This run uses the IHP SG13G2 PDK with a modified .lib file. The gates' delay, capacitance and power values were changed, so the results differ from those of the original IHP SG13G2. The other PDK files (.lef, .gds, wire RC) are unchanged.

[src/rtl/lsu.sv]
// lsu: RV32I load/store unit over a single-ported word memory.
// Misaligned halfword and word accesses are serialized one byte per cycle.
`default_nettype none

module lsu #(
  parameter int MEM_AW = 12
) (
  input  logic              i_clk,
  input  logic              i_rst_n,
  input  logic              i_req_valid,
  output logic              o_req_ready,
  input  logic              i_req_we,
  input  logic [2:0]        i_req_funct3,
  input  logic [31:0]       i_req_addr,
  input  logic [31:0]       i_req_wdata,
  output logic              o_rsp_valid,
  output logic [31:0]       o_rsp_rdata,
  output logic              o_rsp_err,
  output logic [MEM_AW-1:0] o_mem_addr,
  output logic [31:0]       o_mem_wdata,
  output logic [3:0]        o_mem_bmask,
  output logic              o_mem_wren,
  input  logic [31:0]       i_mem_rdata
);

  localparam int BW = MEM_AW + 2;

  localparam logic [1:0] S_IDLE   = 2'd0;
  localparam logic [1:0] S_ACCESS = 2'd1;
  localparam logic [1:0] S_SPLIT  = 2'd2;
  localparam logic [1:0] S_RESP   = 2'd3;

  logic [1:0]    r_state;
  logic          r_live;
  logic          r_we;
  logic [2:0]    r_f3;
  logic [BW-1:0] r_addr;
  logic [31:0]   r_wdata;
  logic [1:0]    r_k;
  logic [31:0]   r_data;
  logic          r_err;

  logic          w_accept;
  logic          w_legal;
  logic          w_single;
  logic          w_last;
  logic          w_in_mem;
  logic [BW-1:0] w_ba;
  logic [1:0]    w_lane;
  logic [3:0]    w_mask;
  logic [31:0]   w_wd;
  logic [7:0]    w_rd_byte;
  logic [15:0]   w_rd_half;
  logic [31:0]   w_ext;
  logic          w_unused_addr;

  assign w_unused_addr = &{1'b0, i_req_addr[31:BW]};

  assign o_req_ready = r_live && (r_state == S_IDLE);
  assign w_accept    = i_req_valid && o_req_ready;

  always_comb begin
    w_legal = 1'b0;
    case (i_req_funct3)
      3'b000, 3'b001, 3'b010: w_legal = 1'b1;
      3'b100, 3'b101:         w_legal = !i_req_we;
      default:                w_legal = 1'b0;
    endcase
  end

  // Naturally aligned accesses fit in one memory word.
  assign w_single = (i_req_funct3[1:0] == 2'b00) ||
                    (i_req_funct3[1:0] == 2'b01 && !i_req_addr[0]) ||
                    (i_req_funct3[1:0] == 2'b10 && i_req_addr[1:0] == 2'b00);

  assign w_last   = r_f3[1] ? (r_k == 2'd3) : (r_k == 2'd1);
  assign w_in_mem = (r_state == S_ACCESS) || (r_state == S_SPLIT);
  assign w_ba     = r_addr + {{(BW-2){1'b0}}, r_k};
  assign w_lane   = w_ba[1:0];

  assign w_rd_byte = i_mem_rdata[{w_lane, 3'b000} +: 8];
  assign w_rd_half = w_lane[1] ? i_mem_rdata[31:16] : i_mem_rdata[15:0];

  always_comb begin
    w_mask = 4'b0000;
    w_wd   = 32'h0;
    if (r_state == S_SPLIT) begin
      // Single bytes always travel in the low lane of the write bus.
      w_mask = 4'b0001 << w_lane;
      w_wd   = {24'h0, r_wdata[{r_k, 3'b000} +: 8]};
    end else begin
      case (r_f3[1:0])
        2'b00: begin
          w_mask = 4'b0001 << w_lane;
          w_wd   = {24'h0, r_wdata[7:0]};
        end
        2'b01: begin
          if (w_lane[1]) begin
            w_mask = 4'b1100;
            w_wd   = {r_wdata[15:0], 16'h0};
          end else begin
            w_mask = 4'b0011;
            w_wd   = {16'h0, r_wdata[15:0]};
          end
        end
        default: begin
          w_mask = 4'b1111;
          w_wd   = r_wdata;
        end
      endcase
    end
  end

  assign o_mem_addr  = w_in_mem ? w_ba[BW-1:2] : '0;
  assign o_mem_bmask = w_in_mem ? w_mask : 4'b0000;
  assign o_mem_wren  = w_in_mem && r_we;
  assign o_mem_wdata = (w_in_mem && r_we) ? w_wd : 32'h0;

  always_comb begin
    w_ext = r_data;
    case (r_f3)
      3'b000:  w_ext = {{24{r_data[7]}}, r_data[7:0]};
      3'b001:  w_ext = {{16{r_data[15]}}, r_data[15:0]};
      3'b100:  w_ext = {24'h0, r_data[7:0]};
      3'b101:  w_ext = {16'h0, r_data[15:0]};
      default: w_ext = r_data;
    endcase
  end

  assign o_rsp_valid = (r_state == S_RESP);
  assign o_rsp_err   = (r_state == S_RESP) && r_err;
  assign o_rsp_rdata = ((r_state == S_RESP) && !r_we && !r_err) ? w_ext : 32'h0;

  always_ff @(posedge i_clk or negedge i_rst_n) begin
    if (!i_rst_n) begin
      r_state <= S_IDLE;
      r_live  <= 1'b0;
      r_we    <= 1'b0;
      r_f3    <= 3'b000;
      r_addr  <= '0;
      r_wdata <= 32'h0;
      r_k     <= 2'd0;
      r_data  <= 32'h0;
      r_err   <= 1'b0;
    end else begin
      r_live <= 1'b1;
      case (r_state)
        S_IDLE: begin
          if (w_accept) begin
            r_we    <= i_req_we;
            r_f3    <= i_req_funct3;
            r_addr  <= i_req_addr[BW-1:0];
            r_wdata <= i_req_wdata;
            r_k     <= 2'd0;
            r_data  <= 32'h0;
            r_err   <= !w_legal;
            if (!w_legal)     r_state <= S_RESP;
            else if (w_single) r_state <= S_ACCESS;
            else               r_state <= S_SPLIT;
          end
        end
        S_ACCESS: begin
          if (!r_we) begin
            case (r_f3[1:0])
              2'b00:   r_data <= {24'h0, w_rd_byte};
              2'b01:   r_data <= {16'h0, w_rd_half};
              default: r_data <= i_mem_rdata;
            endcase
          end
          r_state <= S_RESP;
        end
        S_SPLIT: begin
          if (!r_we) r_data[{r_k, 3'b000} +: 8] <= w_rd_byte;
          r_k <= r_k + 2'd1;
          if (w_last) r_state <= S_RESP;
        end
        default: r_state <= S_IDLE;
      endcase
    end
  end

endmodule

`default_nettype wire

[config.mk]
export PLATFORM = ihp-sg13g2
export DESIGN_NAME = lsu
export DESIGN_NICKNAME = d
export VERILOG_FILES = /design/src/rtl/lsu.sv
export SDC_FILE = /design/constraint.sdc
export NUM_CORES = 1
export LEC_CHECK = 0
export BUFFER_PORTS_ARGS = -buffer_cell sg13g2_buf_2
export CAP_MARGIN = 20
export CORE_ASPECT_RATIO = 1.1
export CORE_MARGIN = 25
export CORE_UTILIZATION = 54
export DETAILED_ROUTE_END_ITERATION = 10
export LIB_FILES = /design/modified/sg13g2_stdcell_typ_1p20V_25C.lib
export PLACE_DENSITY = 0.82
export SLEW_MARGIN = 20
export SYNTH_ARGS = -nofsm -noshare
export SYNTH_HDL_FRONTEND = slang
export SYNTH_SLANG_ARGS = --single-unit
[constraint.sdc]
create_clock -name i_clk -period 1.1 [get_ports i_clk]
set_input_delay 0.055 -clock i_clk [delete_from_list [all_inputs] [get_ports i_clk]]
set_output_delay 0.055 -clock i_clk [all_outputs]
set_load 0.005 [all_outputs]
[ihp-sg13g2_excerpts/config.mk]
# Excerpt of ihp-sg13g2/config.mk
# A value set with ?= is a default, which the design's own settings replace.
export DONT_USE_CELLS += \
sg13g2_lgcp_1 \
sg13g2_sighold \
sg13g2_slgcp_1 \
sg13g2_dfrbp_2
export MIN_ROUTING_LAYER    ?= Metal2
export MAX_ROUTING_LAYER    ?= Metal5
[ihp-sg13g2_excerpts/tech.lef]
# Excerpt of ihp-sg13g2/lef/sg13g2_tech.lef
LAYER Metal2
  TYPE ROUTING ;
  DIRECTION VERTICAL ;
  PITCH 0.48 ;
  WIDTH 0.20 ;
END Metal2
LAYER Metal3
  TYPE ROUTING ;
  DIRECTION HORIZONTAL ;
  PITCH 0.42 ;
  WIDTH 0.20 ;
END Metal3
LAYER Metal4
  TYPE ROUTING ;
  DIRECTION VERTICAL ;
  PITCH 0.48 ;
  WIDTH 0.20 ;
END Metal4
LAYER Metal5
  TYPE ROUTING ;
  DIRECTION HORIZONTAL ;
  PITCH 0.42 ;
  WIDTH 0.20 ;
END Metal5
# Excerpt of ihp-sg13g2/lef/sg13g2_stdcell.lef
SITE CoreSite
  CLASS CORE ;
  SIZE 0.48 BY 3.78 ;
END CoreSite
[ihp-sg13g2_excerpts/setRC.tcl]
# Excerpt of ihp-sg13g2/setRC.tcl
# kohm/um and pF/um, for estimates until the routed wires are extracted.
set_layer_rc -layer Metal2 -resistance 2.53519E-03 -capacitance 1.69121E-04
set_layer_rc -layer Metal3 -resistance 1.54329E-03 -capacitance 1.82832E-04
set_layer_rc -layer Metal4 -resistance 6.31424E-04 -capacitance 1.66454E-04
set_layer_rc -layer Metal5 -resistance 6.84051E-04 -capacitance 8.57431E-05
set_wire_rc -signal -resistance 2.07259E-03 -capacitance 1.73072E-04
set_wire_rc -clock -resistance 2.48603E-03 -capacitance 1.44812E-04
[ihp-sg13g2_excerpts/modified/cells.lib]
/* modified .lib (not the original values) */
/* An excerpt, not the whole library; the values are the modified ones that the flow read. It holds,
   for a selection of cell families, the type with the most total area after synthesis of the first
   run. It also covers part of the worst setup path after layout of the first run. Delay tables are
   given for some arcs of that path, cut to the rows and columns near its slews and loads. Where
   several tables fit an arc's edges, the slowest sets its delay; tables that set no delay on this
   path are left out. The other tables are samples, cut to their first index points. Everything else
   is left out. */
/* /design/modified/sg13g2_stdcell_typ_1p20V_25C.lib (modified) */
library (sg13g2_stdcell_typ_1p20V_25C) {
  delay_model : table_lookup;
  capacitive_load_unit (1,pf);
  leakage_power_unit : "1pW";
  time_unit : "1ns";
  voltage_unit : "1V";
  nom_voltage : 1.2;
  power_lut_template (POWER_7x7ds1) {
    variable_1 : input_transition_time;
    variable_2 : total_output_net_capacitance;
  }
  lu_table_template (TIMING_DELAY_7x7ds1) {
    variable_1 : input_net_transition;
    variable_2 : total_output_net_capacitance;
  }
  power_lut_template (passive_POWER_7x1ds1) {
    variable_1 : input_transition_time;
  }
  cell (sg13g2_a21oi_1) {
    area : 9.072;
    cell_leakage_power : 101.885;
    pin (Y) {
      direction : "output";
      function : "!((A1*A2)+B1)";
    }
    pin (A1) {
      direction : "input";
      capacitance : 0.00370712;
    }
    pin (A2) {
      direction : "input";
      capacitance : 0.00375087;
    }
    pin (B1) {
      direction : "input";
      capacitance : 0.0035403;
    }
  }
  cell (sg13g2_a22oi_1) {
    area : 10.8486;
    pin (Y) {
      direction : "output";
      function : "!((A1*A2)+(B1*B2))";
      timing () {
        related_pin : "B1";
        timing_sense : negative_unate;
        timing_type : combinational;
        when : "(A1 * !A2)";
        cell_rise (TIMING_DELAY_7x7ds1) {
          index_1 ("0.0186, 0.0966");
          index_2 ("0.001, 0.0234, 0.039");
          values ( \
            "0.0433293, 0.143857, 0.212409", \
            "0.0665711, 0.171173, 0.239937" \
          );
        }
      }
    }
    pin (A1) {
      direction : "input";
      capacitance : 0.00381744;
    }
    pin (A2) {
      direction : "input";
      capacitance : 0.0038077;
    }
    pin (B1) {
      direction : "input";
      capacitance : 0.00373658;
    }
    pin (B2) {
      direction : "input";
      capacitance : 0.00370893;
    }
  }
  cell (sg13g2_and2_1) {
    area : 9.072;
    cell_leakage_power : 105.96;
    pin (X) {
      direction : "output";
      function : "(A*B)";
      timing () {
        related_pin : "A";
        timing_sense : positive_unate;
        timing_type : combinational;
        cell_rise (TIMING_DELAY_7x7ds1) {
          index_1 ("0.0186, 0.0966, 0.174");
          index_2 ("0.001, 0.0234, 0.039");
          values ( \
            "0.0457453, 0.0932066, 0.123362", \
            "0.0679562, 0.116089, 0.146192", \
            "0.0825316, 0.131235, 0.161493" \
          );
        }
      }
      internal_power () {
        related_pin : "B";
        rise_power (POWER_7x7ds1) {
          index_1 ("0.0186, 0.0966");
          index_2 ("0.001, 0.0234, 0.039");
          values ( \
            "0.00691326, 0.00726933, 0.00727141", \
            "0.00669515, 0.0070139, 0.00709912" \
          );
        }
      }
    }
    pin (A) {
      direction : "input";
      capacitance : 0.00246628;
    }
    pin (B) {
      direction : "input";
      capacitance : 0.00246004;
    }
  }
  cell (sg13g2_buf_1) {
    area : 7.2576;
    cell_leakage_power : 88.2536;
    pin (X) {
      direction : "output";
      function : "A";
    }
    pin (A) {
      direction : "input";
      capacitance : 0.00264817;
    }
  }
  cell (sg13g2_buf_4) {
    area : 14.5152;
    pin (X) {
      direction : "output";
      function : "A";
      timing () {
        related_pin : "A";
        timing_sense : positive_unate;
        timing_type : combinational;
        cell_rise (TIMING_DELAY_7x7ds1) {
          index_1 ("0.0966, 0.174");
          index_2 ("0.001, 0.0936");
          values ( \
            "0.0754165, 0.126867", \
            "0.0951862, 0.148294" \
          );
        }
      }
    }
    pin (A) {
      direction : "input";
      capacitance : 0.00433152;
    }
  }
  cell (sg13g2_dfrbpq_1) {
    area : 48.9888;
    cell_leakage_power : 495.201;
    pin (Q) {
      direction : "output";
      function : "IQ";
    }
    pin (CLK) {
      direction : "input";
      capacitance : 0.00240962;
      internal_power () {
        rise_power (passive_POWER_7x1ds1) {
          index_1 ("0.0186, 0.0966, 0.174");
          values ( \
            "0.0117096, 0.0113001, 0.0113281" \
          );
        }
      }
    }
    pin (D) {
      direction : "input";
      capacitance : 0.00123507;
    }
    pin (RESET_B) {
      direction : "input";
      capacitance : 0.00442539;
    }
    ff (IQ,IQN) {
      clear : "RESET_B'";
      clocked_on : "CLK";
      next_state : "D";
    }
  }
  cell (sg13g2_dfrbpq_2) {
    area : 50.8032;
    pin (Q) {
      direction : "output";
      function : "IQ";
      timing () {
        related_pin : "CLK";
        timing_sense : non_unate;
        timing_type : rising_edge;
        cell_rise (TIMING_DELAY_7x7ds1) {
          index_1 ("0.0186, 0.0966");
          index_2 ("0.001, 0.0468");
          values ( \
            "0.132308, 0.189004", \
            "0.161972, 0.21866" \
          );
        }
      }
    }
    pin (CLK) {
      direction : "input";
      capacitance : 0.00241778;
    }
    pin (D) {
      direction : "input";
      capacitance : 0.00123825;
    }
    pin (RESET_B) {
      direction : "input";
      capacitance : 0.00446373;
    }
    ff (IQ,IQN) {
      clear : "RESET_B'";
      clocked_on : "CLK";
      next_state : "D";
    }
  }
  cell (sg13g2_inv_1) {
    area : 5.4432;
    cell_leakage_power : 43.4722;
    pin (Y) {
      direction : "output";
      function : "!(A)";
      timing () {
        related_pin : "A";
        timing_sense : negative_unate;
        timing_type : combinational;
        cell_rise (TIMING_DELAY_7x7ds1) {
          index_1 ("0.0186, 0.0966, 0.174");
          index_2 ("0.001, 0.0234");
          values ( \
            "0.0162461, 0.0670686", \
            "0.0314684, 0.100629", \
            "0.0390728, 0.127214" \
          );
        }
      }
    }
    pin (A) {
      direction : "input";
      capacitance : 0.00272408;
    }
  }
  cell (sg13g2_mux2_1) {
    area : 18.144;
    cell_leakage_power : 199.535;
    pin (X) {
      direction : "output";
      function : "(!S*A0)+(S*A1)";
      timing () {
        related_pin : "S";
        timing_sense : negative_unate;
        timing_type : combinational;
        when : "(A0 * !A1)";
        cell_fall (TIMING_DELAY_7x7ds1) {
          index_1 ("0.0186, 0.0966");
          index_2 ("0.001, 0.0234");
          values ( \
            "0.11643, 0.171935", \
            "0.144473, 0.199917" \
          );
        }
      }
      internal_power () {
        related_pin : "S";
        rise_power (POWER_7x7ds1) {
          index_1 ("0.0186, 0.0966");
          index_2 ("0.001, 0.0234");
          values ( \
            "0.00744295, 0.00775504", \
            "0.00736805, 0.00766432" \
          );
        }
      }
    }
    pin (A0) {
      direction : "input";
      capacitance : 0.00311422;
    }
    pin (A1) {
      direction : "input";
      capacitance : 0.00323076;
    }
    pin (S) {
      direction : "input";
      capacitance : 0.00565635;
    }
  }
  cell (sg13g2_nand4_1) {
    area : 10.8864;
    cell_leakage_power : 56.7745;
    pin (Y) {
      direction : "output";
      function : "!(A*B*C*D)";
      timing () {
        related_pin : "A";
        timing_sense : negative_unate;
        timing_type : combinational;
        cell_rise (TIMING_DELAY_7x7ds1) {
          index_1 ("0.0186, 0.0966, 0.174");
          index_2 ("0.001, 0.0234");
          values ( \
            "0.0237113, 0.0789546", \
            "0.045697, 0.116578", \
            "0.0566123, 0.146581" \
          );
        }
      }
    }
    pin (A) {
      direction : "input";
      capacitance : 0.00275619;
    }
    pin (B) {
      direction : "input";
      capacitance : 0.00288993;
    }
    pin (C) {
      direction : "input";
      capacitance : 0.00290791;
    }
    pin (D) {
      direction : "input";
      capacitance : 0.00287937;
    }
  }
  cell (sg13g2_nor2_1) {
    area : 7.2576;
    cell_leakage_power : 93.7036;
    pin (Y) {
      direction : "output";
      function : "!(A+B)";
      timing () {
        related_pin : "B";
        timing_sense : negative_unate;
        timing_type : combinational;
        cell_fall (TIMING_DELAY_7x7ds1) {
          index_1 ("0.0186, 0.0966");
          index_2 ("0.001, 0.0234");
          values ( \
            "0.0142602, 0.0479314", \
            "0.0280777, 0.0778577" \
          );
        }
      }
    }
    pin (A) {
      direction : "input";
      capacitance : 0.00346638;
    }
    pin (B) {
      direction : "input";
      capacitance : 0.00332773;
    }
  }
  cell (sg13g2_o21ai_1) {
    area : 9.072;
    cell_leakage_power : 98.7792;
    pin (Y) {
      direction : "output";
      function : "!((A1+A2)*B1)";
      timing () {
        related_pin : "A1";
        timing_sense : negative_unate;
        timing_type : combinational;
        cell_rise (TIMING_DELAY_7x7ds1) {
          index_1 ("0.0186, 0.0966");
          index_2 ("0.001, 0.0234");
          values ( \
            "0.0521364, 0.174429", \
            "0.0743717, 0.199705" \
          );
        }
      }
    }
    pin (A1) {
      direction : "input";
      capacitance : 0.00293325;
    }
    pin (A2) {
      direction : "input";
      capacitance : 0.00290632;
    }
    pin (B1) {
      direction : "input";
      capacitance : 0.00279238;
    }
  }
  cell (sg13g2_or3_1) {
    area : 12.7008;
    cell_leakage_power : 112.169;
    pin (X) {
      direction : "output";
      function : "(A+B+C)";
      timing () {
        related_pin : "A";
        timing_sense : positive_unate;
        timing_type : combinational;
        cell_rise (TIMING_DELAY_7x7ds1) {
          index_1 ("0.0186, 0.0966");
          index_2 ("0.001, 0.0234");
          values ( \
            "0.040025, 0.0819621", \
            "0.065374, 0.107556" \
          );
        }
      }
    }
    pin (A) {
      direction : "input";
      capacitance : 0.00293148;
    }
    pin (B) {
      direction : "input";
      capacitance : 0.00285622;
    }
    pin (C) {
      direction : "input";
      capacitance : 0.00271548;
    }
  }
  cell (sg13g2_tiehi) {
    area : 7.2576;
    cell_leakage_power : 55.7435;
    pin (L_HI) {
      direction : "output";
      function : "1";
    }
  }
  cell (sg13g2_xor2_1) {
    area : 14.5152;
    cell_leakage_power : 127.524;
    pin (X) {
      direction : "output";
      function : "(A^B)";
      timing () {
        related_pin : "A";
        timing_sense : non_unate;
        timing_type : combinational;
        cell_rise (TIMING_DELAY_7x7ds1) {
          index_1 ("0.0186, 0.0966, 0.174");
          index_2 ("0.001, 0.0234, 0.039");
          values ( \
            "0.0505045, 0.163974, 0.241688", \
            "0.0751121, 0.19244, 0.270407", \
            "0.090171, 0.216402, 0.295022" \
          );
        }
      }
    }
    pin (A) {
      direction : "input";
      capacitance : 0.00586018;
    }
    pin (B) {
      direction : "input";
      capacitance : 0.00523832;
    }
  }
}
Results with the modified .lib:
# After elaboration in Yosys (flattened, before gate mapping)
# Index checks and enable logic that the tools add are counted.
dict set report word_totals {
  regBits 88
  in_bits 103
  out_inout_bits 84
  elab_cells 93
}
dict set report op_classes {
  n_addsub 3
  eq_ne 19
  n_shift 5
  mux 27
  n_reduce_logical 30
}
# cell count
set ops {}
lappend ops {{$mux 32} 7}
lappend ops {{$pmux 32 s2} 2}
lappend ops {{$pmux 32 s4} 1}
lappend ops {{$pmux 32 s3} 1}
lappend ops {{$shiftx 32x6->8} 2}
lappend ops {{$bwmux 32} 1}
lappend ops {{$shift 8x7->32 const A} 1}
lappend ops {{$shiftx 8x7->32} 1}
lappend ops {{$mux 16} 1}
lappend ops {{$add 14x2->14} 1}
lappend ops {{$eq 3x3->1 const B} 4}
lappend ops {{$mux 12} 1}
lappend ops {{$mux 4} 3}
lappend ops {{$mux 2} 5}
lappend ops {{$eq 2x1->1 const B} 4}
lappend ops {{$eq 2x2->1 const B} 4}
lappend ops {{$logic_and 1x1->1} 8}
lappend ops {{$logic_not 2->1} 4}
lappend ops {{$ne 2x2->1 const B} 4}
lappend ops {{$pmux 4 s2} 1}
lappend ops {{$neg 5->7} 1}
lappend ops {{$eq 3x1->1 const B} 2}
lappend ops {{$logic_not 3->1} 2}
lappend ops {{$pmux 2 s3} 1}
lappend ops {{14 further kinds} 22}

# Logic depth before layout (Yosys ltp)
# Gate-level depths: netlist of the first run.
dict set report logic_depth {
  depth_word 8
  depth_mapped 9
  mapped_depth_nobuf 5
}

# Worst setup path after synthesis of the first run
# No wires, ideal clock.
dict set report synth_timing {
  path_kind {reg2out}
  startpoint {reg r_k[1]}
  endpoint {out o_mem_wdata[21]}
  t_arrival_ns 0.877
  t_required_ns 1.045
  setup_slack_ns 0.168
  path_stages_with_launch 10
  path_cell_list {dfrbpq_1 -> buf_8 -> xor2_1 -> xnor2_1 -> and2_1 -> buf_8 -> nor2b_2 -> buf_8 -> buf_8 -> a21o_1}
}
dict set report synth_via {
  elab_chain_cells 5
}
# element line
set synth_rtl {}
lappend synth_rtl {{start, declared} 39} ;# logic [1:0] r_k;
lappend synth_rtl {{start signal, assigned} 174} ;# r_k <= r_k + 2'd1;
lappend synth_rtl {{$add 14x2->14} 78} ;# assign w_ba = r_addr + {{(BW-2){1'b0}}, r_k};
lappend synth_rtl {{$mux 32} 98} ;# if (w_lane[1]) begin
lappend synth_rtl {{$pmux 32 s2} 92} ;# case (r_f3[1:0])
lappend synth_rtl {{$mux 32} 87} ;# if (r_state == S_SPLIT) begin
lappend synth_rtl {{$mux 32} 117} ;# assign o_mem_wdata = (w_in_mem && r_we) ? w_wd : 32'h0;
lappend synth_rtl {{end, declared} 20} ;# output logic [31:0] o_mem_wdata,
# No other way between the ends.

# Worst setup path in the final report of the first run
dict set report layout_timing {
  startpoint {reg r_k[1]}
  endpoint {out o_mem_wdata[5]}
}
dict set report layout_via {
  elab_chain_cells 5
  word_cells_on_any_way 6
  classes_between {add/sub (1); shift (1); mux (4)}
}
# element line
set layout_rtl {}
lappend layout_rtl {{$add 14x2->14} 78}
lappend layout_rtl {{$mux 32} 98}
lappend layout_rtl {{$pmux 32 s2} 92}
lappend layout_rtl {{$mux 32 *} 87}
lappend layout_rtl {{$mux 32 *} 117}
# Mark *: on every way between the ends. The rest lies on a longest branch, timed or not.

# Use of the excerpt's cells after synthesis of the first run
# lib_cell count area_um2
set synth_cells_by_type {}
lappend synth_cells_by_type {dfrbpq_1 88 4311.0}
lappend synth_cells_by_type {mux2_1 64 1161.2}
lappend synth_cells_by_type {and2_1 64 580.6}
lappend synth_cells_by_type {o21ai_1 57 517.1}
lappend synth_cells_by_type {a21oi_1 51 462.7}
lappend synth_cells_by_type {buf_1 55 399.2}
lappend synth_cells_by_type {nor2_1 54 391.9}
lappend synth_cells_by_type {a22oi_1 28 303.8}
lappend synth_cells_by_type {nand4_1 27 293.9}
lappend synth_cells_by_type {xor2_1 11 159.7}
lappend synth_cells_by_type {inv_1 15 81.6}
lappend synth_cells_by_type {buf_4 1 14.5}
lappend synth_cells_by_type {or3_1 1 12.7}
lappend synth_cells_by_type {tiehi 1 7.3}
lappend synth_cells_by_type {{types not in the excerpt (17)} 149 1634.8}
lappend synth_cells_by_type {total 666 10331.9}

# Cell delays on the worst setup path of the routed design of the first run
# Loads are pin plus wire capacitance. Wire resistance can move a delay away from a plain table lookup.
dict set report layout_path_start {
  path_kind {reg2out}
  launch_clk_at_ns 0.2016
}
# lib_cell arc edge_in_out input_wire_delay_ns input_slew_ns load_cap_pF arc_delay_ns t_out_ns
set layout_arcs {}
lappend layout_arcs {dfrbpq_2 CLK->Q rise->rise 0.0000 0.0186 0.0180 0.1532 0.3549}
lappend layout_arcs {buf_1 A->X rise->rise 0.0002 0.0388 0.0417 0.1171 0.4722}
lappend layout_arcs {buf_4 A->X rise->rise 0.0007 0.1173 0.0695 0.1180 0.5909}
lappend layout_arcs {mux2_1 S->X rise->fall 0.0007 0.0573 0.0055 0.1415 0.7332}
lappend layout_arcs {a22oi_1 B1->Y fall->rise 0.0000 0.0350 0.0101 0.0892 0.8225}
lappend layout_arcs {nor2_1 B->Y rise->fall 0.0002 0.0919 0.0096 0.0460 0.8686}
lappend layout_arcs {a21oi_1 B1->Y fall->rise 0.0002 0.0372 0.0113 0.0858 0.9546}
lappend layout_arcs {nor2_1 B->Y rise->fall 0.0003 0.0896 0.0082 0.0422 0.9971}
lappend layout_arcs {buf_2 A->X fall->fall 0.0001 0.0288 0.0129 0.0547 1.0519}
dict set report layout_path_end {
  t_arrival_ns 1.0522
  t_required_ns 1.0450
  setup_slack_ns -0.0072
}

Results with the modified .lib:
==> flow_summary.toml, run 1 <==
[logic_synthesis]
syn-cell-area_sq_mm = 0.0103
yosysTopAreaCellShare = 0.417
yosys.area.top_type = "dfrbpq_1"
syn_nets = 769
ys_seq_area_frac = 0.417
post_synth_num_cell_types = 31
avgSynthCellArea_sq_um = 15.5
synthTopCellsByCount = "dfrbpq_1, and2_1, mux2_1"
synth_most_common_cell = "dfrbpq_1"
synth-seq-cells = 88
synth_ff_type = "dfrbpq_1"
netlist_instances = 666
synth_warnings = 1
synth_area_leaders = "dfrbpq_1, mux2_1, and2_1"

[pwr]
p_per_area_mw_per_mm2 = 1440
finalPower_mw = 20.4
p_switching_mw = 6.51
netSwitchingFraction = 0.320
p_seq_frac = 0.376
p_int_mw = 13.9
max-vdd-ir-drop_v = 0.0311
p_clk_frac = 0.201
comb_power_share = 0.423
p_leak_nw = 354

[worst_setup_path]
worst_path_max_delay_cell = "dfrbpq_2"
crit_fanout = 8
reg2reg_setup_slack_ns = 0.03
r2r_cells = 9
cp.required_ns = 1.04
path_buf_inv = 3
path_cells = "buf_1 -> buf_4 -> mux2_1 -> a22oi_1 -> nor2_1 -> a21oi_1 -> nor2_1 -> buf_2"
cpMostUsedCell = "nor2_1"
path_delay_family = "buffers and inverters"
timing.rr.end = "r_data[5]$_DFFE_PN0P_"
arrival_ns = 1.05
r2r-start = "r_addr[1]$_DFFE_PN0P_"
startpoint_type = "flop"
crit_path_end_kind = "output pin"
crit_type = "reg -> out"
max_stage_delay_ns = 0.15

[clock_tree]
htreeDepth = 4
clk_path_buf_depth = 2
cts.sinks = 88
path_clk_slew_ns = 0.02
cts_root_buffer = "buf_8"
cts_buffers = 17
tritoncts = "done"
insertion_delay_ns = 0.20

[timing]
fmax_mhz = 903
slew_viol_final = 0
setup_ws_ns = -0.00715
post-route-period-util = 1.01
rsz0062_at_grt = "yes"
hold_viol_final = 0
drv_fanout = 1
max_slew.worst_pin.slew_ns = 0.325
setup_tns_ns = -0.0447
clock_skew_ns = 0.00539
finalSetupViolCount = 10
period_minus_slack_ns = 1.11
slew_headroom = 0.870

[placement]
dp.cells = 882
port_buffers = 168
place.gp.congestion = 0.581
dpl.hpwl_um = 22800
dp_slack_ns = 0.0674

[min_path]
whs_endpoint = "r_wdata[21]$_DFFE_PN0P_"
whs_path_depth = 2
min-delay-start = "i_req_wdata[21]"
worstHoldPathType = "in -> reg"

[routing]
dr_total_vias = 6608
drc = 0
drtIter0Drc = 653
viasPerCell = 6.72
drtPass1Iterations = 4
drt_wl_total_um = 32300
postRouteAntennaNets = 0
wl_per_cell_um = 32.9

[global_routing]
antenna_found_initial = 0
grt_start_max_net_pins = 17
grt_usage = 0.115
overflow = 0
grt_pass1_vias = 6159
grt_pass1_wl_um = 46400

[floorplan]
dieArea_sq_mm = 0.0355
core_sq_mm = 0.0183
nWellTaps = 0
dieWidth_um = 182
start_util = 0.564
io_pins = 187
std_cell_rows = 37
dieHeight_um = 195

[status]
violations = "fanout limit, setup timing"
status = "finished with violations"

[final_layout]
fin_util = 0.771
fill_cells = 708
layout-drive-gt1-share = 0.238
final_cells = 983
nNetsFinal = 1080
diodes = 0
area_growth_pct = 36.8

[job]
maxCapViolCount = 0
## kinds of logic (layout without fill, tap and decap cells)
family | after synthesis | count (layout) | share of synthesized area
compound gates | 170 | 170 | 0.169
flops | 88 | 88 | 0.417
buf+inv | 80 | 397 | 0.0615
mux | 64 | 64 | 0.112
xor+xnor | 17 | 17 | 0.0239
simple gates | 246 | 246 | 0.215
other cells | 1 | 1 | 0.000702
## repair_timing
item / in CTS / in global routing
pin swaps: 8 / 15
setup buffers: 8 / 21
hold buffers: 47 / 0
setup endpoints to repair: 43 / 57
endpoints found under the hold margin: 47 / 0
gates resized for setup: 15 / 21
## placed cells by master (no fill, tap or decap), types with 2 or more instances in the layout
| master | Yosys | routed |
|---|---|---|
| buf_2 | 5 | 187 |
| buf_1 | 55 | 119 |
| dfrbpq_1 | 88 | 84 |
| mux2_1 | 64 | 64 |
| and2_1 | 64 | 63 |
| o21ai_1 | 57 | 57 |
| nor2_1 | 54 | 52 |
| a21oi_1 | 51 | 51 |
| dlygate4sd3_1 | 0 | 47 |
| nand2_1 | 34 | 30 |
| a22oi_1 | 28 | 28 |
| nand4_1 | 27 | 27 |
| nand3_1 | 23 | 23 |
| a21o_1 | 18 | 18 |
| a221oi_1 | 16 | 16 |
| buf_16 | 0 | 16 |
| inv_1 | 15 | 14 |
| xor2_1 | 11 | 11 |
| and4_1 | 9 | 9 |
| nor4_1 | 8 | 8 |
| buf_8 | 4 | 8 |
| nor2b_1 | 9 | 6 |
| xnor2_1 | 6 | 6 |
| nand2b_1 | 6 | 6 |
| nor2b_2 | 2 | 5 |
| buf_4 | 1 | 5 |
| nand2_2 | 0 | 4 |
| dfrbpq_2 | 0 | 4 |
| and3_1 | 3 | 3 |
| nand3b_1 | 2 | 2 |
| nor2_2 | 0 | 2 |
| nor3_1 | 2 | 2 |
## layer usage
metal	GRT usage	part of all wire	wire length, um
Metal3	0.164	0.41	13300
Metal4	0.00782	0.086	2790
Metal2	0.304	0.50	16200
Metal5	0	0.00012	4
## per-stage QoR
stage	hold slack, ns	instance area, sq um
CTS	0.000505	13900
global route	0.000800	14100
finish	0.00905	14100
floorplan	0.128	10300
global placement	0.177	12200
detailed placement	0.187	12200
## cell type report
cell class	instances	area, sq um	share of cell area
multi-input combinational	497	5410	0.383
sequential	88	4320	0.305
timing repair buffer	357	3510	0.248
clock buffer	25	807	0.0571
inverter	15	83.5	0.00590
tie	1	7.26	0.000513
## how the worst max path moves through the flow
stage / cells past startpoint / end / from
after floorplan: 9 / o_mem_wdata[21] / r_k[1]$_DFFE_PN0P_
after global placement: 7 / r_data[3]$_DFFE_PN0P_ / r_k[1]$_DFFE_PN0P_
after detailed placement: 7 / o_mem_wdata[24] / r_k[0]$_DFFE_PN0P_
after CTS: 7 / o_mem_wdata[24] / r_addr[1]$_DFFE_PN0P_
after global routing: 7 / o_mem_wdata[20] / r_addr[1]$_DFFE_PN0P_
final: 8 / o_mem_wdata[5] / r_k[1]$_DFFE_PN0P_
## worst reg2reg max path, stage delays in order, from the launching register on
cell	delay [ns]
dfrbpq_2	0.16
xor2_1	0.14
xnor2_1	0.11
buf_2	0.07
o21ai_1	0.06
buf_1	0.06
buf_1	0.06
buf_1	0.11
a221oi_1	0.13
o21ai_1	0.06
## flip-flops by register name (all words and copies together) (netlist names)
register,cells
r_err,1
r_live,1
r_addr,14
r_state,2
r_k,2
r_we,1
r_f3,3
r_wdata,32
r_data,32
## power groups by stage
stage          logic, mW  registers [mW]  clock network [mW]
2_1_floorplan       4.92            7.22                   0
3_3_place_gp        7.18            7.50                   0
3_5_place_dp        7.44            7.57                   0
4_1_cts             7.86            7.56                4.08
5_1_grt             9.25            7.75                4.25
6_report            8.61            7.65                4.10
No activity file was read; power rests on OpenSTA's default activity.
==> inputs of run 2 (changes only) <==
--- a/config.mk
+++ b/config.mk
@@ -5,14 +5,15 @@
 export SDC_FILE = /design/constraint.sdc
 export NUM_CORES = 1
 export LEC_CHECK = 0
+export ABC_AREA = 1
 export BUFFER_PORTS_ARGS = -buffer_cell sg13g2_buf_2
 export CAP_MARGIN = 20
 export CORE_ASPECT_RATIO = 1.1
 export CORE_MARGIN = 25
-export CORE_UTILIZATION = 54
+export CORE_UTILIZATION = 53
 export DETAILED_ROUTE_END_ITERATION = 10
 export LIB_FILES = /design/modified/sg13g2_stdcell_typ_1p20V_25C.lib
-export PLACE_DENSITY = 0.82
+export PLACE_DENSITY = 0.81
 export SLEW_MARGIN = 20
 export SYNTH_ARGS = -nofsm -noshare
 export SYNTH_HDL_FRONTEND = slang
==> constraint.sdc (replaced) <==
create_clock -name i_clk -period 1.25 [get_ports i_clk]
set_input_delay 0.0625 -clock i_clk [delete_from_list [all_inputs] [get_ports i_clk]]
set_output_delay 0.0625 -clock i_clk [all_outputs]
set_load 0.005 [all_outputs]
Results with the modified .lib:
==> run 2 against run 1 <==
Effect of this change:
- critical endpoint is now o_mem_addr[11]
- highest routed layer unchanged
- worst hold slack gained 0.0079 ns
- global-route usage up 0.48 points
- critical path depth rose by 5
- flip-flop and latch count is the same
- clock-buffer cell count unchanged
- the run still ends with fanout limit, setup timing unresolved
- sequential power is 13% lower
==> flow_summary.toml, run 2 <==
[status]
status = "finished with violations"
violations = "fanout limit, setup timing"

[worst_setup_path]
crit_path_end_kind = "output pin"
crit_fanout = 3
startpoint_type = "flop"
r2r_cells = 15
arrival_ns = 1.32
crit_type = "reg -> out"
cp.required_ns = 1.19

[routing]
drtIter0Drc = 763
drc = 0
viasPerCell = 6.42
wl_per_cell_um = 29.9
postRouteAntennaNets = 0
drt_wl_total_um = 32400
dr_total_vias = 6955
drtPass1Iterations = 5

[final_layout]
fill_cells = 779
largestRegisters = "r_data: 32 flops, r_wdata: 32 flops, r_addr: 14 flops"
mostFrequentLayoutCells = "buf_2, nor2_1, a21oi_1"
final_cells = 1084
seqCellArea_sq_mm = 0.00432
layout-drive-gt1-share = 0.220
multi_input_area_sq_mm = 0.00484
nNetsFinal = 1181
fin_util = 0.752
layout_commonest_cell = "buf_2"
diodes = 0
area_growth_pct = 37.2

[clock_tree]
cts_buffers = 17
path_clk_slew_ns = 0.02
clk_path_buf_depth = 2
cts_root_buffer = "buf_8"
insertion_delay_ns = 0.21
cts.sinks = 88
tritoncts = "done"
htreeDepth = 4

[floorplan]
dieWidth_um = 181
dieHeight_um = 194
core_sq_mm = 0.0183
io_pins = 187
nWellTaps = 0
std_cell_rows = 37
start_util = 0.548
dieArea_sq_mm = 0.0351

[timing]
period_minus_slack_ns = 1.39
post-route-period-util = 1.11
whs_ns = 0.0169
hold_viol_final = 0
fmax_mhz = 722
drv_fanout = 1
slew_headroom = 0.875
slew_viol_final = 0
clock_skew_ns = 0.0114
setup_ws_ns = -0.136
finalSetupViolCount = 5
max_slew.worst_pin.slew_ns = 0.314
rsz0062_at_grt = "yes"

[global_routing]
grt_pass1_wl_um = 47400
grt_pass1_vias = 6569
grt_usage = 0.120
grt_start_max_net_pins = 17
overflow = 0
antenna_found_initial = 0

[logic_synthesis]
yosys.area.top_type = "dfrbpq_1"
syn-cell-area_sq_mm = 0.0100
avgSynthCellArea_sq_um = 13.0
synthTopCellsByCount = "nor2_1, a21oi_1, inv_1"
synth-seq-cells = 88
syn_nets = 874
synth_area_leaders = "dfrbpq_1, a21oi_1, nor2_1"
ys_seq_area_frac = 0.431
post_synth_num_cell_types = 24
synth_most_common_cell = "nor2_1"
synth_ff_type = "dfrbpq_1"
synth_warnings = 1
yosysTopAreaCellShare = 0.431
netlist_instances = 771

[pwr]
netSwitchingFraction = 0.346
p_clk_frac = 0.202
comb_power_share = 0.428
p_int_mw = 11.7
p_seq_frac = 0.370
finalPower_mw = 17.9
max-vdd-ir-drop_v = 0.0348
p_leak_nw = 365
p_switching_mw = 6.20
p_per_area_mw_per_mm2 = 1300

[job]
maxCapViolCount = 0

[placement]
dp.cells = 986
port_buffers = 168
place.gp.congestion = 0.576
dpl.hpwl_um = 22000

[min_path]
whs_path_depth = 3
worstHoldPathType = "in -> reg"
-- run 2: changes by cell type in the layout (fill, tap and decap cells not counted), sizes merged, moves of 11 or more --
cell    before  now
a21oi       51  125
buf        335  316
a21o        18    3
a22oi       28   42
nor3         2   39
mux2        64   16
nand2       34   48
nand4       27    2
xor2        11    0
and2        64    0
inv         15  104
o21ai       57   75
nor2        54  140
a221oi      16    1
-- run 2: cells by family after synthesis --
family                 after synthesis  synth area share
AOI/OAI and AO/OA                  246             0.232
buffers and inverters              150            0.0919
DFF                                 88             0.431
muxes                               16            0.0290
other                                1          0.000725
and+or+nand+nor                    270             0.216
-- run 2: worst paths after layout --
| check | from | end | slack, ns |
|---|---|---|---|
| worst max-delay path | r_k[0]$_DFFE_PN0P_ | o_mem_addr[11] | -0.14 |
| worst min-delay path | i_req_wdata[27] | r_wdata[27]$_DFFE_PN0P_ | 0.02 |
| max in group asynchronous | i_rst_n | r_addr[6]$_DFFE_PN0P_ | 0.80 |
| worst min register to register | r_data[5]$_DFFE_PN0P_ | r_data[5]$_DFFE_PN0P_ | 0.22 |
| worst max register to register | r_k[0]$_DFFE_PN0P_ | r_data[11]$_DFFE_PN0P_ | 0.12 |
| min in group asynchronous | i_rst_n | r_wdata[24]$_DFFE_PN0P_ | 0.03 |
-- run 2: layer usage --
layer	GRT usage	vias to the layer above	share of wire	wire length, um
Metal1	-	3274	-	-
Metal2	0.314	3224	0.48	15600
Metal3	0.176	455	0.43	13900
Metal4	0.00858	2	0.090	2930
Metal5	0	-	0.00052	17
-- run 2: through the flow --
step	area, sq um	TNS, ns	setup slack, ns
after floorplan	10000	0	0.216
after global placement	11900	0	0.0799
after detailed placement	11900	0	0.0213
after CTS	13600	-0.175	-0.0552
after global routing	13700	-1.42	-0.277
final	13700	-0.477	-0.136
-- run 2: layout make-up --
| type | instances | share of cell area |
|---|---|---|
| clock buffers | 25 | 0.0588 |
| inverters | 104 | 0.0428 |
| multi-input cells | 532 | 0.352 |
| flip-flops and latches | 88 | 0.314 |
| tie cells | 1 | 0.000528 |
| repair buffers | 334 | 0.231 |
-- run 2: power by group through the flow --
stage / combinational (mW) / clock (mW) / sequential (mW)
after floorplan: 4.43 / 0 / 6.39
after global placement: 6.70 / 0 / 6.55
after detailed placement: 6.81 / 0 / 6.57
after CTS: 7.19 / 3.62 / 6.57
after global routing: 8.39 / 3.74 / 6.73
final: 7.66 / 3.62 / 6.62
-- run 2: worst max-delay path: stages, from the launching register on --
cell	delay, ns
dfrbpq_2	0.15
nand2_2	0.04
o21ai_1	0.10
nand3_1	0.09
buf_2	0.08
nor3_2	0.07
nand3_1	0.14
nor3_2	0.07
nand3_1	0.09
buf_2	0.08
nor2_2	0.06
nor2_2	0.03
nor3_2	0.06
buf_2	0.05
-- run 2: repair_timing --
action,4_1_cts,5_1_grt
setup endpoints to repair,5,61
resized for setup,8,32
pin swaps,8,11
endpoints found under the hold margin,42,1
setup buffers,28,10
hold buffers,42,1
==> inputs of run 3 (changes only) <==
==> config.mk (replaced) <==
export PLATFORM = ihp-sg13g2
export DESIGN_NAME = lsu
export DESIGN_NICKNAME = d
export VERILOG_FILES = /design/src/rtl/lsu.sv
export SDC_FILE = /design/constraint.sdc
export NUM_CORES = 1
export LEC_CHECK = 0
export BUFFER_PORTS_ARGS = -buffer_cell sg13g2_buf_2
export CAP_MARGIN = 20
export CORE_ASPECT_RATIO = 1.1
export CORE_MARGIN = 25
export CORE_UTILIZATION = 54
export DETAILED_ROUTE_END_ITERATION = 10
export LIB_FILES = /design/modified/sg13g2_stdcell_typ_1p20V_25C.lib
export PLACE_DENSITY = 0.82
export SLEW_MARGIN = 20
export SYNTH_ARGS = -nofsm -noshare
export SYNTH_HDL_FRONTEND = slang
export SYNTH_SLANG_ARGS = --single-unit
export TNS_END_PERCENT = 50
Results with the modified .lib:
==> run 3 against run 2 <==
Effect of this change:
- the run ends with fanout limit unresolved
- setup slack better by 0.19 ns
- final cell count fell by 14%
- clock power down 1%
- flip-flop and latch count is the same
- wire length fell by 5.0%
- global-route usage decreased by 0.60 points
- sequential power grew 1%
- non-clock buffer count decreased by 29
- clock-buffer cell count stayed put
- highest routed layer unchanged
==> flow_summary.toml, run 3 (synthesized netlist as in run 1, its figures left out) <==
[pwr]
comb_power_share = 0.392
netSwitchingFraction = 0.318
max-vdd-ir-drop_v = 0.0253
p_per_area_mw_per_mm2 = 1250
p_int_mw = 11.5
p_leak_nw = 374
p_seq_frac = 0.397
p_switching_mw = 5.38
finalPower_mw = 16.9
p_clk_frac = 0.211

[global_routing]
grt_pass1_wl_um = 45600
gr-usage-metal2 = 0.298
grt.busiest_layer = "Metal2"
grt_start_max_net_pins = 17
use_metal3 = 0.162
overflow = 0
antenna_found_initial = 0
metal4_usage = 0.0108
grt_usage = 0.114
grt_pass1_vias = 6054

[routing]
drtIter0Drc = 785
drtPass1Iterations = 5
drc = 0
dr_total_vias = 6382
viasPerCell = 6.85
drt_wl_total_um = 30800
postRouteAntennaNets = 0
wl_per_cell_um = 33.1

[timing]
setup_tns_ns = 0
drv_fanout = 1
post-route-period-util = 0.955
slew_viol_final = 0
period_minus_slack_ns = 1.19
max_slew.worst_pin.slew_ns = 0.308
fmax_mhz = 838
finalSetupViolCount = 0
slew_headroom = 0.877
hold_viol_final = 0
rsz0062_at_grt = "no"
clock_skew_ns = 0.00750

[final_layout]
seqCellArea_sq_mm = 0.00432
nNetsFinal = 1028
multi_input_area_sq_mm = 0.00539
layout-drive-gt1-share = 0.224
fill_cells = 787
diodes = 0
layout_commonest_cell = "buf_2"
largestRegisters = "r_data: 32 flops, r_wdata: 32 flops, r_addr: 14 flops"
fin_util = 0.740
mostFrequentLayoutCells = "buf_2, buf_1, dfrbpq_1"
area_growth_pct = 31.2

[min_path]
worstHoldPathType = "in -> reg"
whs_path_depth = 2

[placement]
port_buffers = 168
place.gp.congestion = 0.587
dpl.hpwl_um = 22800

[status]
status = "finished with violations"
violations = "fanout limit"

[clock_tree]
htreeDepth = 4
tritoncts = "done"
cts.sinks = 88
clk_path_buf_depth = 2
path_clk_slew_ns = 0.02
insertion_delay_ns = 0.20
cts_root_buffer = "buf_8"
cts_buffers = 17

[worst_setup_path]
timing.rr.end = "r_data[30]$_DFFE_PN0P_"
r2r-start = "r_k[1]$_DFFE_PN0P_"
cp.required_ns = 1.19
max_stage_delay_ns = 0.17
reg2reg_setup_slack_ns = 0.14
crit_path_start = "r_k[1]$_DFFE_PN0P_"
crit_fanout = 8
crit_path_end_kind = "output pin"
cp-endpoint = "o_mem_wdata[14]"
crit_type = "reg -> out"
startpoint_type = "flop"
path_cells = "xor2_1 -> xnor2_1 -> buf_1 -> o21ai_1 -> nor2b_2 -> buf_8 -> and2_1 -> buf_2"
r2r_cells = 8
worst_path_max_delay_cell = "dfrbpq_2"
arrival_ns = 1.13

[floorplan]
start_util = 0.564
nWellTaps = 0
io_pins = 187
dieHeight_um = 195
std_cell_rows = 37
dieWidth_um = 182
core_sq_mm = 0.0183
dieArea_sq_mm = 0.0355

[job]
maxCapViolCount = 0
==> run 3: worst min path at each step <==
| stage | startpoint | endpoint | slack, ns |
|---|---|---|---|
| final | i_req_addr[6] | r_addr[6]$_DFFE_PN0P_ | 0.01 |
| after global routing | i_req_addr[6] | r_addr[6]$_DFFE_PN0P_ | 0.0003 |
| after CTS | i_req_wdata[24] | r_wdata[24]$_DFFE_PN0P_ | 0.0001 |
| after detailed placement | i_req_addr[4] | r_addr[4]$_DFFE_PN0P_ | 0.18 |
| after global placement | i_req_addr[4] | r_addr[4]$_DFFE_PN0P_ | 0.18 |
| after floorplan | i_rst_n | r_addr[0]$_DFFE_PN0P_ | 0.14 |
==> run 3: worst max-delay path: cells and delay by family, from the launching register on <==
kind / cells / cell delay (ns)
buffers and inverters: 3 / 0.18
flip-flops: 1 / 0.17
AND/OR/NAND/NOR: 2 / 0.19
XOR/XNOR: 2 / 0.23
AO/OA/AOI/OAI: 1 / 0.16
==> run 3: power groups by stage <==
stage	combinational (mW)	clock [mW]	sequential, mW
6_report	6.62	3.57	6.70
3_5_place_dp	6.22	0	6.65
2_1_floorplan	4.33	0	6.35
5_1_grt	7.15	3.69	6.79
3_3_place_gp	5.98	0	6.60
4_1_cts	6.43	3.59	6.64
==> run 3: cell type report <==
cell class                 instances  area share
inverter                          15     0.00602
clock buffer                      25      0.0596
multi-input combinational        497       0.398
sequential                        88       0.318
timing repair buffer             305       0.218
tie                                1    0.000535
==> run 3: metal layers <==
layer   wire (um)  up-vias
Metal5        116        -
Metal4       2400       14
Metal1          -     2968
Metal3      12600      379
Metal2      15700     3021
==> run 3: repair_timing <==
action                                  CTS  global route
setup buffers                             2             2
resized for setup                         1             6
hold endpoints to repair                 39             1
pin swaps                                 1             3
endpoints found under the setup margin   21            36
hold buffers                             38             1
==> run 3: metrics by stage <==
step	hold slack [ns]	cells	setup WS, ns	cell area (sq um)
3_3_place_gp	0.183	863	0.183	12000
2_1_floorplan	0.136	666	0.311	10300
6_report	0.0107	931	0.0566	13600
4_1_cts	0.000146	928	0.0245	13500
3_5_place_dp	0.182	863	0.128	12000
5_1_grt	0.000309	931	0.00261	13600
